<file path="src/rtl/wrr_lock_arbiter_if.sv">
// wrr_lock_arbiter_if: request/grant bundle between the input ports and one output-port arbiter.
//   req_i, req_last_i  per-port TVALID / TLAST toward this output
//   weight_i           per-port weights, field i = weight_i[i*WEIGHT_W +: WEIGHT_W]
//   gnt_rdy_i          downstream TREADY of the output port
//   req_ack_o          per-port beat accepted
//   gnt_o, gnt_id_o    one-hot grant and its index (mux select)
//   gnt_vld_o          grant valid
interface wrr_lock_arbiter_if #(
    parameter int WIDTH_REQ    = 8,
    parameter int SIZE_POINTER = $clog2(WIDTH_REQ),
    parameter int WEIGHT_W     = 4
);
    logic [WIDTH_REQ-1:0]          req_i;
    logic [WIDTH_REQ-1:0]          req_last_i;
    logic [WIDTH_REQ*WEIGHT_W-1:0] weight_i;
    logic                          gnt_rdy_i;
    logic [WIDTH_REQ-1:0]          req_ack_o;
    logic [WIDTH_REQ-1:0]          gnt_o;
    logic [SIZE_POINTER-1:0]       gnt_id_o;
    logic                          gnt_vld_o;

    modport master (
        output req_i, req_last_i, weight_i, gnt_rdy_i,
        input  req_ack_o, gnt_o, gnt_id_o, gnt_vld_o
    );

    modport slave (
        input  req_i, req_last_i, weight_i, gnt_rdy_i,
        output req_ack_o, gnt_o, gnt_id_o, gnt_vld_o
    );
endinterface

</file>
<file path="src/rtl/wrr_lock_arbiter.sv">
// wrr_lock_arbiter: weighted round-robin arbiter with optional packet lock and registered grant.
//   clk    single clock, posedge
//   reset  synchronous active-high reset
//   bus    wrr_lock_arbiter_if slave: requests, TLASTs, weights, TREADY in; acks and grant out
module wrr_lock_arbiter #(
    parameter int WIDTH_REQ    = 8,
    parameter int SIZE_POINTER = $clog2(WIDTH_REQ),
    parameter int WEIGHT_W     = 4,
    parameter int LOCK_MODE    = 1
) (
    input logic               clk,
    input logic               reset,
    wrr_lock_arbiter_if.slave bus
);
    typedef enum logic {IDLE, GRANT} state_t;

    localparam logic [SIZE_POINTER:0]   NREQ    = WIDTH_REQ[SIZE_POINTER:0];
    localparam logic [SIZE_POINTER-1:0] LAST_ID = NREQ[SIZE_POINTER-1:0] - 1'b1;
    localparam logic [WEIGHT_W-1:0]     ONE     = {{(WEIGHT_W-1){1'b0}}, 1'b1};

    state_t                  state_q, state_d;
    logic [SIZE_POINTER-1:0] point_q, point_d, gnt_id_q, gnt_id_d, win;
    logic [WIDTH_REQ-1:0]    gnt_q, gnt_d;
    logic                    gnt_vld_q, gnt_vld_d, bound_q, bound_d;
    logic [WEIGHT_W-1:0]     credit_q, credit_d, win_weight;
    logic [SIZE_POINTER:0]   idx;
    logic                    found, cur_req, cur_last, beat, dec, rel;

    assign cur_req       = bus.req_i[gnt_id_q];
    assign cur_last      = bus.req_last_i[gnt_id_q];
    assign beat          = gnt_vld_q & bus.gnt_rdy_i & cur_req;
    // credits count packets in lock mode, beats otherwise
    assign dec           = beat & ((LOCK_MODE == 0) | cur_last);
    assign win_weight    = bus.weight_i[win*WEIGHT_W +: WEIGHT_W];
    assign bus.req_ack_o = {WIDTH_REQ{gnt_vld_q & bus.gnt_rdy_i}} & bus.req_i & gnt_q;
    assign bus.gnt_o     = gnt_q;
    assign bus.gnt_id_o  = gnt_id_q;
    assign bus.gnt_vld_o = gnt_vld_q;

    // first request at or above point, wrapping modulo WIDTH_REQ (need not be a power of two)
    always_comb begin
        win   = gnt_id_q;
        found = 1'b0;
        idx   = '0;
        for (int k = 0; k < WIDTH_REQ; k++) begin
            idx = {1'b0, point_q} + k[SIZE_POINTER:0];
            idx = (idx >= NREQ) ? idx - NREQ : idx;
            if (!found && bus.req_i[idx[SIZE_POINTER-1:0]]) begin
                win   = idx[SIZE_POINTER-1:0];
                found = 1'b1;
            end
        end
    end

    always_comb begin
        state_d   = state_q;
        point_d   = point_q;
        gnt_id_d  = gnt_id_q;
        gnt_d     = gnt_q;
        gnt_vld_d = gnt_vld_q;
        credit_d  = credit_q;
        bound_d   = bound_q;
        rel       = 1'b0;
        if (state_q == IDLE) begin
            if (found) begin
                state_d   = GRANT;
                gnt_id_d  = win;
                gnt_d     = {{(WIDTH_REQ-1){1'b0}}, 1'b1} << win;
                gnt_vld_d = 1'b1;
                credit_d  = (win_weight == '0) ? ONE : win_weight;
                bound_d   = 1'b0;
            end
        end else begin
            credit_d = (dec && credit_q != '0) ? credit_q - ONE : credit_q;
            if (LOCK_MODE != 0) begin
                // boundary flag: between packets the lock may be dropped by the requester
                bound_d = beat ? cur_last : bound_q;
                rel     = (dec && credit_q <= ONE) || (bound_q && !cur_req);
            end else begin
                rel = (dec && credit_q <= ONE) || !cur_req;
            end
            if (rel) begin
                state_d   = IDLE;
                gnt_vld_d = 1'b0;
                gnt_d     = '0;
                bound_d   = 1'b0;
                point_d   = (gnt_id_q == LAST_ID) ? '0 : gnt_id_q + 1'b1;
            end
        end
    end

    always_ff @(posedge clk) begin
        if (reset) begin
            state_q   <= IDLE;
            point_q   <= '0;
            gnt_id_q  <= '0;
            gnt_q     <= '0;
            gnt_vld_q <= 1'b0;
            credit_q  <= '0;
            bound_q   <= 1'b0;
        end else begin
            state_q   <= state_d;
            point_q   <= point_d;
            gnt_id_q  <= gnt_id_d;
            gnt_q     <= gnt_d;
            gnt_vld_q <= gnt_vld_d;
            credit_q  <= credit_d;
            bound_q   <= bound_d;
        end
    end

    a_onehot: assert property (@(posedge clk) disable iff (reset)
        gnt_vld_q |-> ($onehot(gnt_q) && gnt_q[gnt_id_q]));
    a_ack: assert property (@(posedge clk) disable iff (reset)
        (bus.req_ack_o & ~bus.req_i) == '0);
    a_id: assert property (@(posedge clk) disable iff (reset)
        {1'b0, gnt_id_q} < NREQ);
    // any pending request in IDLE is granted on the next edge; rotation makes this starvation-free
    a_live: assert property (@(posedge clk) disable iff (reset)
        (state_q == IDLE && found) |=> gnt_vld_q);
endmodule

</file>
<file path="src/flat_wrapper.sv">
// flat-port wrapper written by rule: the top's interface ports become plain ports
module wrr_lock_arbiter_flat 
#(
    parameter int WIDTH_REQ    = 8,
    parameter int SIZE_POINTER = $clog2(WIDTH_REQ),
    parameter int WEIGHT_W     = 4,
    parameter int LOCK_MODE    = 1
)
  (clk, reset, bus_req_i, bus_req_last_i, bus_weight_i, bus_gnt_rdy_i, bus_req_ack_o, bus_gnt_o, bus_gnt_id_o, bus_gnt_vld_o);
  wrr_lock_arbiter_if #(.WIDTH_REQ(WIDTH_REQ), .SIZE_POINTER(SIZE_POINTER), .WEIGHT_W(WEIGHT_W)) bus_i ();
  input logic clk;
  input logic reset;
  input wire logic [$bits(bus_i.req_i)-1:0] bus_req_i;
  input wire logic [$bits(bus_i.req_last_i)-1:0] bus_req_last_i;
  input wire logic [$bits(bus_i.weight_i)-1:0] bus_weight_i;
  input wire logic [$bits(bus_i.gnt_rdy_i)-1:0] bus_gnt_rdy_i;
  output wire logic [$bits(bus_i.req_ack_o)-1:0] bus_req_ack_o;
  output wire logic [$bits(bus_i.gnt_o)-1:0] bus_gnt_o;
  output wire logic [$bits(bus_i.gnt_id_o)-1:0] bus_gnt_id_o;
  output wire logic [$bits(bus_i.gnt_vld_o)-1:0] bus_gnt_vld_o;
  assign bus_i.req_i = bus_req_i;
  assign bus_i.req_last_i = bus_req_last_i;
  assign bus_i.weight_i = bus_weight_i;
  assign bus_i.gnt_rdy_i = bus_gnt_rdy_i;
  assign bus_req_ack_o = bus_i.req_ack_o;
  assign bus_gnt_o = bus_i.gnt_o;
  assign bus_gnt_id_o = bus_i.gnt_id_o;
  assign bus_gnt_vld_o = bus_i.gnt_vld_o;
  wrr_lock_arbiter #(.WIDTH_REQ(WIDTH_REQ), .SIZE_POINTER(SIZE_POINTER), .WEIGHT_W(WEIGHT_W), .LOCK_MODE(LOCK_MODE)) u_core (.clk(clk), .reset(reset), .bus(bus_i));
endmodule
</file>
<file path="config.mk">
export PLATFORM = asap7
export DESIGN_NAME = wrr_lock_arbiter_flat
export DESIGN_NICKNAME = d
export VERILOG_FILES = /design/src/rtl/wrr_lock_arbiter_if.sv /design/src/rtl/wrr_lock_arbiter.sv /design/src/flat_wrapper.sv
export SDC_FILE = /design/constraint.sdc
export NUM_CORES = 1
export LEC_CHECK = 0
export BUFFER_PORTS_ARGS = -buffer_cell BUFx2_ASAP7_75t_R
export CORE_UTILIZATION = 45
export CORNER = BC
export DETAILED_ROUTE_END_ITERATION = 10
export GPL_TIMING_DRIVEN = 0
export PLACE_DENSITY = 0.69
export SLEW_MARGIN = 20
export SYNTH_ARGS = -nofsm -noshare
export SYNTH_HDL_FRONTEND = slang
export SYNTH_SLANG_ARGS = --single-unit
</file>
<file path="constraint.sdc">
# times in ps, capacitances in fF
create_clock -name clk -period 380 [get_ports clk]
set_input_delay 19 -clock clk [delete_from_list [all_inputs] [get_ports clk]]
set_output_delay 19 -clock clk [all_outputs]
set_load 1 [all_outputs]
</file>
* Word-level counts from Yosys, hierarchy flattened
Cells that the tools add are included.
** Word-level totals
- Bits in registers :: 21
- Input bits :: 51
- Output and inout port bits :: 20
- Word-level logic and storage cells :: 143
** Operators by class
- Add/sub/neg operators :: 17
- Magnitude comparators :: 18
- Eq/ne operators :: 4
- Shifts and indexed selects :: 2
- Muxes and demuxes :: 62
- Bitwise logic cells :: 6
- Reduce and logical (&&, ||, !) cells :: 27
** Operator list (number)
- $mux 3 :: 17
- $lt 3x4->1 const B :: 9
- $shiftx 32x6->4 :: 1
- $bmux 1 s3 :: 10
- $ge 4x4->1 const B :: 7
- $mux 1 :: 28
- $mux 8 :: 3
- $sub 3x1->3 const B :: 8
- $add 3x3->4 const B :: 4
- $and 8x8->8 :: 2
- $mux 4 :: 4
- $logic_and 1x1->1 :: 10
- $reduce_and 2->1 :: 5
- $add 3x2->4 const B :: 2
- $logic_not 1->1 :: 8
- $shl 1x3->8 const A :: 1
- $add 3x1->4 const B :: 1
- $ge 3x4->1 const B :: 1
- $le 4x1->1 const B :: 1
- $logic_not 4->1 :: 1
- $ne 2x2->1 const B :: 2
- $reduce_bool 4->1 :: 1
- $sub 4x1->4 const B :: 1
- $add 3x1->3 const B :: 1
- other kinds (6) :: 8

* Depth between registers and ports, before layout
Gate-level depths: netlist of the first run.
- Depth after elaboration :: 31
- Depth in mapped cells :: 15
- Gate-level depth less buffers :: 12

* Least setup slack after synthesis of the first run
No wires, ideal clock.
- Kind :: register to register
- Start :: register u_core.point_q[1]
- End :: register u_core.credit_q[1]
- Setup time :: 15.4 ps
- Arrival :: 338.2 ps
- Setup slack :: 26.4 ps
- Cell stages (with the launch flop) :: 16
- Buffers on the path :: 4
- Cells stage by stage :: DFFHQNx1 > BUFx6f > BUFx12f > BUFx6f > OAI21x1 > AOI22x1 > AND4x2 > AND4x1 > AOI221x1 > OAI21x1 > OR2x2 > BUFx6f > AO221x1 > AO21x1 > AO21x1 > AND4x1
** On the way
- Longest elaborated chain between the ends :: 31
** Ends and longest elaborated chain
- start: declaration :: line wrr_lock_arbiter.sv:22 : logic [SIZE_POINTER-1:0] point_q, point_d, gnt_id_q, gnt_id_d, win;
- start signal: assignment :: line wrr_lock_arbiter.sv:103 : point_q <= point_d;
- branches (longest 31 deep; another with $add 3x1->4)
- end signal: assignment :: line wrr_lock_arbiter.sv:107 : credit_q <= credit_d;
- end: declaration :: line wrr_lock_arbiter.sv:25 : logic [WEIGHT_W-1:0] credit_q, credit_d, win_weight;
Several ways; the timed one is not identified. The select of a mux whose other input is x is not followed.
A chain may end at the register's enable or synchronous reset.

* Worst setup path after layout of the first run
Same ends and word-level chain as after synthesis.

==> reports/metrics.yaml, run 1 <==
global_route:
  grt_usage_pct: 9.41
  grt_max_degree: 12
  grt_pass1_wl_um: 1710
  grt-ovfl-total: 0
  grt_pass1_vias: 3568
timing:
  period_minus_slack_ps: 371
  fmax_ghz: 2.70
  whs_ps: 5.93
  drv_slew: 0
  worst_slew_pin_slew_ps: 53.4
  period_share_pct: 97.5
  max-slew-margin-rel_pct: 83.3
  rsz0062_at_grt: "false"
  fin_skew_ps: 3.55
  final_hold_viol_count: 0
  finalSetupViolations: 0
  fin_setup_tns_ps: 0
synthesis:
  syn-cell-area_um2: 42.4
  synth-main-ff-cell: "DFFHQNx1"
  yosysSeqAreaShare_pct: 14.4
  synth_top_area_cell: "DFFHQNx1"
  syn_inst: 381
  yosysWarnings: 1
  synth.avg_cell_area_um2: 0.111
  ys_async_sr_fraction_pct: 0
  synth_top_area_share_pct: 14.4
  synth-seq-cells: 21
  yosys-top-cells-area: "DFFHQNx1 (14%), NAND2x1 (9.1%), OA211x2 (8.3%)"
  yosysUniqueCellTypes: 40
  syn-num-nets: 432
drt:
  vias_per_cell: 7.37
  drc: 0
  vias: 3935
  ant_nets: 0
  drt_iter0_drc: 128
  wl_per_cell_um: 2.04
  firstDrtPassIters: 4
  wl_um: 1090
worst_setup_path:
  cp.arrival_ps: 400
  crit_chain: "BUFx6f > BUFx3 > NAND2x1 > OA211x2 > OR3x2 > AND4x1 > OA211x2 > OR4x1 > AO221x1 > NAND3x1 > BUFx6f > AO211x2 > AO21x1 > AO21x1 > AND4x1"
  crit_required_ps: 410
  cp_max_fo: 10
  critPathTopFamily: "compound AO/OA/AOI/OAI gates"
  ff2ff_setup_slack_ps: 9
  cp.depth: 15
  critPathKind: "register to register"
  worst-path-buf-inv: 3
  worstSetupEndpointType: "register"
  cp-start-kind: "register"
  cpPeakStageDelay_ps: 43
  r2r_cells: 15
  crit_slowest_cell: "DFFHQNx1"
finish:
  finalNetCount: 516
  drive_gt1_share_pct: 45.9
  fillers: 516
  synthToLayoutAreaGrowth_pct: 19.8
  num_antenna_cells: 0
  multiInputGateArea_um2: 32.8
  regArea_um2: 6.12
die:
  fp.coreArea_um2: 91.3
  fp.dieW_um: 11.7
  dieArea_um2: 137
  rows: 35
  start_util_pct: 46.4
  ios: 71
  die_y_um: 11.7
clocking:
  clock_latency_ps: 36
  clock-root-buffer: "BUFx2"
  cts_tree: "built"
  cts_buffer_depth: 2
  cts_buffers: 3
  clock_sinks: 21
  postCtsHoldBufs: 0
  cts.htree.levels: 1
  path_clk_slew_ps: 28
status:
  status: "finished clean"
job:
  maxCapViolations: 0
pwr:
  leakage_nw: 35.3
  p_per_area_nw_per_um2: 7770
  ir_drop_mv: 2.35
worst_hold_path:
  min_path_type: "input pin to register"
  whs_path_depth: 3
placed_design:
  portBuffers: 69
  dp_hpwl_um: 872
  gp_congestion: 0.590
[power by group]
| part | leakage, nW | internal, mW | switching, mW |
|---|---|---|---|
| clock | 0.174 | 0.0141 | 0.0272 |
| combinational | 31.7 | 0.123 | 0.127 |
| sequential | 3.41 | 0.0955 | 0.00784 |
| total | 35.3 | 0.232 | 0.162 |
[worst min-delay path, cell delays in order]
cell	delay, ps
BUFx2	15
OR3x1	14
OAI21x1	7
[cell families (layout without fill, tap and decap cells)]
| family | after synthesis | count (layout) | synth area share, % |
|---|---|---|---|
| buf+inv | 54 | 137 | 8.28 |
| flops | 21 | 21 | 14.4 |
| compound gates | 116 | 116 | 33.6 |
| simple gates | 181 | 181 | 40.3 |
| xor+xnor | 9 | 9 | 3.40 |
[through the flow]
stage	util [%]	cell area [um^2]	std cells	power (mW)	setup slack, ps
5_1_grt	55.6	50.8	534	0.408	0.873
3_3_place_gp	54.2	49.5	520	0.347	1.52
2_1_floorplan	-	42.4	381	0.309	26.4
6_report	55.6	50.8	534	0.395	9.42
4_1_cts	54.5	49.8	524	0.387	2.44
3_5_place_dp	54.2	49.5	520	0.348	0.120
[placed cells by master, fill, tap and decap left out, types with 2 or more instances in the layout]
cell type	count
XOR2x2	3
OA211x2	30
AND2x2	22
AND4x2	2
INVx1	33
NAND2x1	44
AND3x1	24
NOR2x1	14
OAI21x1	15
OR3x2	4
AO22x2	2
BUFx3	13
BUFx6f	6
AND4x1	11
AO221x1	8
AO211x2	2
OR3x1	29
XNOR2x2	6
AO21x1	14
OR2x2	9
AO22x1	3
AOI22x1	5
OA21x2	19
AND5x1	2
NAND2x2	4
AOI211x1	2
AOI221x1	4
AO31x2	2
AOI21x1	6
OR4x1	8
NOR3x1	3
BUFx2	83
AO32x1	4
DFFHQNx1	21
[sequential cells by signal, summed over array words and instances, names as in the netlist]
name,count
u_core.bus.gnt_o,8
u_core.credit_q,4
u_core.bus.gnt_id_o,3
u_core.point_q,3
u_core.bound_q,1
u_core.bus.gnt_vld_o,1
u_core.state_q,1
[layer usage]
metal	wire length (um)	part of all wire, %	GRT usage [%]
M4	130	12	3.03
M6	0	0	0
M7	0	0	0
M5	20	1.8	0.943
M3	509	47	18.8
M2	429	39	22.6
[cell usage after synthesis, types with 2 or more instances]
cell type and n:
AND5x1 2, AOI211x1 2, OR3x2 3, OR3x1 30
INVx1 33, DFFHQNx1 21, NOR2x1 14, AOI221x1 4
OA211x2 30, BUFx3 5, AOI21x1 6, NAND2x2 4
OA21x2 19, XNOR2x2 6, AO221x1 8, BUFx6f 4
AO211x2 2, OR4x1 9, AND2x2 22, NOR3x1 3
AO32x1 4, AO31x2 2, AO21x1 14, AND4x2 2
AO22x1 4, XOR2x2 3, AOI22x1 5, OAI21x1 15
OR2x2 9, NAND2x1 44, BUFx2 10, AND3x1 24
AND4x1 11
[layout make-up]
type	count	share of cell area (%)
plain buffers	20	4.07
clock buffers	4	0.574
inverters	34	2.96
multi-input cells	306	64.6
flip-flops and latches	21	12.1
well taps	70	4.02
repair buffers	79	11.7
[worst paths after layout]
check / start / to
max: u_core.point_q[1] / u_core.credit_q[1]
min: reset / u_core.credit_q[2]
min reg2reg: u_core.bus.gnt_vld_o / u_core.bus.gnt_vld_o
max reg2reg: u_core.point_q[1] / u_core.credit_q[1]
[what timing repair did]
action / 4_1_cts / 5_1_grt
endpoints found under the setup margin: 0 / 3
gates resized for setup: 0 / 5
setup buffers: 0 / 10
No activity file was read; power rests on OpenSTA's default activity.
==> inputs of run 2 (changes only) <==
--- a/config.mk
+++ b/config.mk
@@ -6,6 +6,7 @@
 export NUM_CORES = 1
 export LEC_CHECK = 0
 export BUFFER_PORTS_ARGS = -buffer_cell BUFx2_ASAP7_75t_R
+export CORE_ASPECT_RATIO = 2
 export CORE_UTILIZATION = 45
 export CORNER = BC
 export DETAILED_ROUTE_END_ITERATION = 10
==> run 2 against run 1 <==
Cell count up 7.3%. Critical path type unchanged. Largest cell class unchanged. Largest power group unchanged. Clock power up 55%. Critical path depth unchanged. Critical endpoint is now u_core.credit_q[0].
==> reports/metrics.yaml, run 2 (same netlist as run 1, synthesis figures left out) <==
clocking:
  clock-root-buffer: "BUFx4"  # was BUFx2
  cts_tree: "built"  # unchanged
  cts.htree.levels: 1  # unchanged
  postCtsHoldBufs: 0  # unchanged
  cts_buffers: 3  # unchanged
  path_clk_slew_ps: 19  # was 28 ps
  clock_latency_ps: 40  # was 36 ps
  clock_sinks: 21  # unchanged
  cts_buffer_depth: 2  # unchanged
worst_hold_path:
  whs_path_depth: 3  # unchanged
  hold_start: "reset"  # unchanged
  min_to: "u_core.credit_q[2]"  # unchanged
  min_path_type: "input pin to register"  # unchanged
finish:
  post-route-util_pct: 57.7  # was 55.6%
  final_cell_mix: "BUFx2 (80), NAND2x1 (42), INVx1 (33)"  # was BUFx2 (83), NAND2x1 (44), INVx1 (33)
  finalNetCount: 525  # was 516
  drive_gt1_share_pct: 48.0  # was 45.9%
  synthToLayoutAreaGrowth_pct: 25.0  # was 19.8%
  largest_reg_flops: 8  # unchanged
  final_common_cell: "BUFx2"  # unchanged
  num_antenna_cells: 0  # unchanged
worst_setup_path:
  ff2ff_setup_slack_ps: 6  # was 9 ps
  crit_top_cell: "BUFx3"
  cp-start-kind: "register"  # unchanged
  r2r_end: "u_core.credit_q[0]"  # was u_core.credit_q[1]
  critPathTopFamily: "compound AO/OA/AOI/OAI gates"  # unchanged
  crit_slowest_cell: "DFFHQNx1"  # unchanged
  worstSetupEndpointType: "register"  # unchanged
  worst-path-buf-inv: 4  # was 3
  cp.arrival_ps: 415  # was 400 ps
  cp.depth: 15  # unchanged
  cp-startpoint: "u_core.point_q[0]"  # was u_core.point_q[1]
  cpPeakStageDelay_ps: 36  # was 43 ps
  critPathKind: "register to register"  # unchanged
  crit_required_ps: 421  # was 410 ps
  cp_max_fo: 10  # unchanged
  reg2reg_from: "u_core.point_q[0]"  # was u_core.point_q[1]
  crit_chain: "BUFx3 > BUFx3 > NOR2x1 > AOI22x1 > BUFx3 > AO31x2 > OA211x2 > OR4x1 > AO221x1 > AND3x2 > BUFx6f > OA211x2 > OR4x1 > AO32x1 > AO22x2"  # was BUFx6f > BUFx3 > NAND2x1 > OA211x2 > OR3x2 > AND4x1 > OA211x2 > OR4x1 > AO221x1 > NAND3x1 > BUFx6f > AO211x2 > AO21x1 > AO21x1 > AND4x1
  r2r_cells: 15  # unchanged
timing:
  period_share_pct: 98.5  # was 97.5%
  worst_slew_pin_slew_ps: 52.8  # was 53.4 ps
  fmax_ghz: 2.67  # was 2.70 GHz
  rsz0062_at_grt: "true"  # was false
  fin_skew_ps: 2.49  # was 3.55 ps
  max-slew-margin-rel_pct: 83.5  # was 83.3%
  period_minus_slack_ps: 374  # was 371 ps
  final_hold_viol_count: 0  # unchanged
  setup_slack_ps: 5.68  # was 9.42 ps
  drv_slew: 0  # unchanged
  finalSetupViolations: 0  # unchanged
  fin_setup_tns_ps: 0  # unchanged
pwr:
  finalPower_uw: 423  # was 395 uW
  p_per_area_nw_per_um2: 7980  # was 7770 nW/um^2
  leakage_nw: 37.4  # was 35.3 nW
  ir_drop_mv: 1.98  # was 2.35 mV
placed_design:
  portBuffers: 69  # unchanged
  gp_congestion: 0.627  # was 0.590
  dp_hpwl_um: 1020  # was 872 um
  place_ws_ps: -10.4  # was 0.120 ps
die:
  rows: 50  # was 35
  fp.dieW_um: 8.86  # was 11.7 um
  die_y_um: 15.7  # was 11.7 um
  fp.coreArea_um2: 91.9  # was 91.3 um^2
  dieArea_um2: 139  # was 137 um^2
  ios: 71  # unchanged
  start_util_pct: 46.2  # was 46.4%
drt:
  drc: 0  # unchanged
  m4WireLength_um: 73  # was 130 um
  vias: 3986  # was 3935
  vias_per_cell: 6.96  # was 7.37
  wl_um: 1210  # was 1090 um
  wl_per_cell_um: 2.10  # was 2.04 um
  m2Wirelength_um: 303  # was 429 um
  drt_iter0_drc: 85  # was 128
  route.m3.wl_um: 735  # was 509 um
  ant_nets: 0  # unchanged
  firstDrtPassIters: 4  # unchanged
global_route:
  grt_pass1_vias: 3841  # was 3568
  grt_pass1_wl_um: 1810  # was 1710 um
  grt_max_degree: 13  # was 12
  grt_usage_pct: 10.3  # was 9.41%
  grt-ovfl-total: 0  # unchanged
status:
  status: "finished clean"  # unchanged
job:
  maxCapViolations: 0  # unchanged
==> run 2: what timing repair did <==
item	CTS	global route
resized for setup	1	11
pin swaps	2	22
endpoints found under the setup margin	3	3
endpoints found under the hold margin	0	0
gates cloned	0	2
setup buffers	4	13
==> run 2: metal layers <==
metal  global-route usage (%)  share of wire [%]  up-vias
M1                          -                  -     1581
M2                       15.0                 25     2091
M3                       27.1                 61      230
M4                       1.55                6.1       76
M5                       5.36                7.6        4
M6                          0                  0        4
M7                          0                  0        -
==> run 2: tightest hold or removal path, stage by stage <==
cell and delay, ps:
BUFx2 16, OR3x1 15, OAI21x1 7
==> run 2: worst max-delay path by stage <==
stage	endpoint	slack, ps
2_1_floorplan	u_core.credit_q[1]	26
3_3_place_gp	u_core.credit_q[1]	-10
3_5_place_dp	u_core.credit_q[1]	-10
4_1_cts	u_core.credit_q[1]	2
5_1_grt	u_core.credit_q[1]	0.003
6_report	u_core.credit_q[0]	6
==> run 2: power breakdown <==
part / internal, mW / switching (mW) / leakage (nW)
Sequential: 0.0957 / 0.00786 / 3.41
Clock: 0.0367 / 0.0275 / 0.457
Combinational: 0.125 / 0.130 / 33.5
==> run 2: cell type report <==
type / count / area, um^2
Sequential cell: 21 / 6.12
Fill cell: 553 / 38.8
Multi-Input combinational cell: 306 / 33.0
Inverter: 34 / 1.50
Timing Repair Buffer: 88 / 6.75
Buffer: 20 / 2.16
Clock buffer: 4 / 0.539
Tap cell: 100 / 2.92
==> run 2: per-stage QoR <==
stage / cells / cell area, um^2 / hold slack (ps)
2_1_floorplan: 381 / 42.4 / 43.4
3_3_place_gp: 550 / 50.4 / 44.6
3_5_place_dp: 550 / 50.4 / 45.8
4_1_cts: 558 / 51.3 / 3.56
5_1_grt: 573 / 53.0 / 5.32
6_report: 573 / 53.0 / 3.82
==> inputs of run 3 (changes only) <==
--- a/config.mk
+++ b/config.mk
@@ -11,6 +11,7 @@
 export CORNER = BC
 export DETAILED_ROUTE_END_ITERATION = 10
 export GPL_TIMING_DRIVEN = 0
+export HOLD_SLACK_MARGIN = 12.0
 export PLACE_DENSITY = 0.69
 export SLEW_MARGIN = 20
 export SYNTH_ARGS = -nofsm -noshare
==> run 3 against run 2 <==
Hold slack improved by 11 ps. Via count rose by 0.40%. Clock skew fell by 0.10 ps. Count of clock-buffer cells in the layout did not move. Critical path depth did not move. Clock power barely moved. Critical endpoint unchanged.
==> reports/metrics.yaml, run 3 (same netlist as run 1, synthesis figures left out) <==
placed_design:
  post-place-cells: 550  # unchanged
  dp_hpwl_um: 1020  # unchanged
  portBuffers: 69  # unchanged
  dpl_cell_area_um2: 50.4  # unchanged
  gp_congestion: 0.627  # unchanged
worst_hold_path:
  min_to: "u_core.credit_q[2]"  # unchanged
  whs_path_depth: 4  # was 3
  hold_start: "reset"  # unchanged
  min_path_type: "input pin to register"  # unchanged
clocking:
  clock_latency_ps: 40  # about the same
  cts.htree.levels: 1  # unchanged
  clock-root-buffer: "BUFx4"  # unchanged
  path_clk_slew_ps: 19  # about the same
  cts_buffer_depth: 2  # unchanged
  clock_sinks: 21  # unchanged
  cts_tree: "built"  # unchanged
  cts_buffers: 3  # unchanged
finish:
  design_area_um2: 53.1  # was 53.0 um^2
  synthToLayoutAreaGrowth_pct: 25.2  # was 25.0%
  largest_reg_flops: 8  # unchanged
  finalNonFillerCells: 574  # was 573
  num_antenna_cells: 0  # unchanged
  final_common_cell: "BUFx2"  # unchanged
  multiInputGateArea_um2: 33.0  # unchanged
  finalNetCount: 526  # was 525
  drive_gt1_share_pct: 48.1  # was 48.0%
  fillers: 553  # unchanged
  regArea_um2: 6.12  # unchanged
  final_cell_mix: "BUFx2 (81), NAND2x1 (42), INVx1 (33)"  # was BUFx2 (80), NAND2x1 (42), INVx1 (33)
drt:
  wl_um: 1210  # about the same
  m4WireLength_um: 70  # was 73 um
  ant_nets: 0  # unchanged
  firstDrtPassIters: 4  # unchanged
  route.m3.wl_um: 734  # was 735 um
  drt_iter0_drc: 66  # was 85
  m2Wirelength_um: 310  # was 303 um
  wl_per_cell_um: 2.10  # about the same
  vias_per_cell: 6.97  # was 6.96
  vias: 4002  # was 3986
  drc: 0  # unchanged
pwr:
  switching_share_pct: 39.2  # about the same
  ir_drop_mv: 1.98  # about the same
  netSwitchingPower_uw: 166  # about the same
  leakage_nw: 37.5  # was 37.4 nW
  p_per_area_nw_per_um2: 7970  # was 7980 nW/um^2
  pwr-share-clk_pct: 15.2  # about the same
  finalPower_uw: 423  # about the same
  p_int_uw: 257  # about the same
  combPwrFrac_pct: 60.3  # about the same
  seqPwrFrac_pct: 24.5  # about the same
timing:
  drv_slew: 0  # unchanged
  period_share_pct: 98.4  # was 98.5%
  worst_slew_pin_slew_ps: 52.7  # was 52.8 ps
  whs_ps: 15.0  # was 3.82 ps
  fmax_ghz: 2.67  # about the same
  rsz0062_at_grt: "true"  # unchanged
  max-slew-margin-rel_pct: 83.5  # about the same
  period_minus_slack_ps: 374  # about the same
  final_hold_viol_count: 0  # unchanged
  finalSetupViolations: 0  # unchanged
  fin_skew_ps: 2.39  # was 2.49 ps
global_route:
  grt_usage_pct: 10.4  # was 10.3%
  grt_pass1_vias: 3847  # was 3841
  grt_max_degree: 13  # unchanged
  grt-ovfl-total: 0  # unchanged
  grt_pass1_wl_um: 1810  # about the same
worst_setup_path:
  cp.arrival_ps: 415  # about the same
  cp_max_fo: 6  # was 10
  crit_top_cell: "OA211x2"  # was BUFx3
  worst-path-buf-inv: 3  # was 4
  ff2ff_setup_slack_ps: 6  # about the same
  crit_chain: "BUFx6f > BUFx12f > NAND2x2 > OA211x2 > OR3x2 > AND4x2 > AND4x1 > AO221x1 > AOI21x1 > BUFx3 > OR3x1 > OA211x2 > OR4x1 > AO32x1 > AO22x2"  # was BUFx3 > BUFx3 > NOR2x1 > AOI22x1 > BUFx3 > AO31x2 > OA211x2 > OR4x1 > AO221x1 > AND3x2 > BUFx6f > OA211x2 > OR4x1 > AO32x1 > AO22x2
  cpPeakStageDelay_ps: 45  # was 36 ps
  crit_slowest_cell: "DFFHQNx1"  # unchanged
  r2r_cells: 15  # unchanged
  reg2reg_from: "u_core.point_q[1]"  # was u_core.point_q[0]
  cp-start-kind: "register"  # unchanged
  r2r_end: "u_core.credit_q[0]"  # unchanged
  critPathKind: "register to register"  # unchanged
  critPathTopFamily: "simple AND/OR/NAND/NOR gates"  # was compound AO/OA/AOI/OAI gates
  crit_required_ps: 421  # about the same
  cp-startpoint: "u_core.point_q[1]"  # was u_core.point_q[0]
  worstSetupEndpointType: "register"  # unchanged
job:
  maxCapViolations: 0  # unchanged
die:
  fp.dieW_um: 8.86  # unchanged
  ios: 71  # unchanged
  start_util_pct: 46.2  # unchanged
  fp.coreArea_um2: 91.9  # unchanged
  dieArea_um2: 139  # unchanged
  rows: 50  # unchanged
  die_y_um: 15.7  # unchanged
status:
  status: "finished clean"  # unchanged
-- run 3: cell count changes in the layout (fill, tap and decap cells not counted) --
cell,change
BUFx2,+1
-- run 3: worst reg2reg max path, delay by kind of cell, from the launching register on --
family | cells | stage delay (ps)
flip-flops | 1 | 45
buffers and inverters | 3 | 57
AND/OR/NAND/NOR | 6 | 141
AO/OA/AOI/OAI | 6 | 133
-- run 3: power by group through the flow --
stage               Clock (mW)  Sequential, mW  Combinational (mW)
finish                  0.0644           0.104               0.255
floorplan                    0           0.106               0.203
detailed placement           0           0.107               0.244
CTS                     0.0648           0.104               0.248
global placement             0           0.107               0.242
global route            0.0666           0.104               0.264
-- run 3: repair_timing --
| item | CTS | global route |
|---|---|---|
| gates resized for setup | 1 | 11 |
| setup buffers | 4 | 13 |
| hold endpoints to repair | 1 | 0 |
| pin swaps | 2 | 22 |
| endpoints found under the setup margin | 3 | 3 |
| gates cloned | 0 | 2 |
| hold buffers | 1 | 0 |
-- run 3: worst max path at each step --
stage	to	depth (start not counted)	slack, ps
5_1_grt	u_core.credit_q[1]	15	0.003
4_1_cts	u_core.credit_q[1]	15	2
3_3_place_gp	u_core.credit_q[1]	15	-10
6_report	u_core.credit_q[0]	15	6
2_1_floorplan	u_core.credit_q[1]	15	26
3_5_place_dp	u_core.credit_q[1]	15	-10
-- run 3: per-layer routing --
layer	part of all wire, %	GRT usage [%]
M2	26	15.0
M3	61	27.1
M4	5.8	1.55
M5	7.6	5.36
M6	0	0
M7	0	0
-- run 3: layout make-up --
cell class                 instances  share of cell area [%]
clock buffer                       4                    1.02
tap                              100                    5.49
sequential                        21                    11.5
buffer                            20                    4.06
timing repair buffer              89                    12.9
multi-input combinational        306                    62.2
inverter                          34                    2.83
-- run 3: per-stage QoR --
step | TNS, ps | utilization, % | setup slack [ps]
4_1_cts | 0 | 55.9 | 2.02
6_report | 0 | 57.8 | 6.04
3_3_place_gp | -18.2 | 54.8 | -10.1
5_1_grt | 0 | 57.8 | 0.00333
3_5_place_dp | -20.5 | 54.8 | -10.4
2_1_floorplan | 0 | - | 26.4
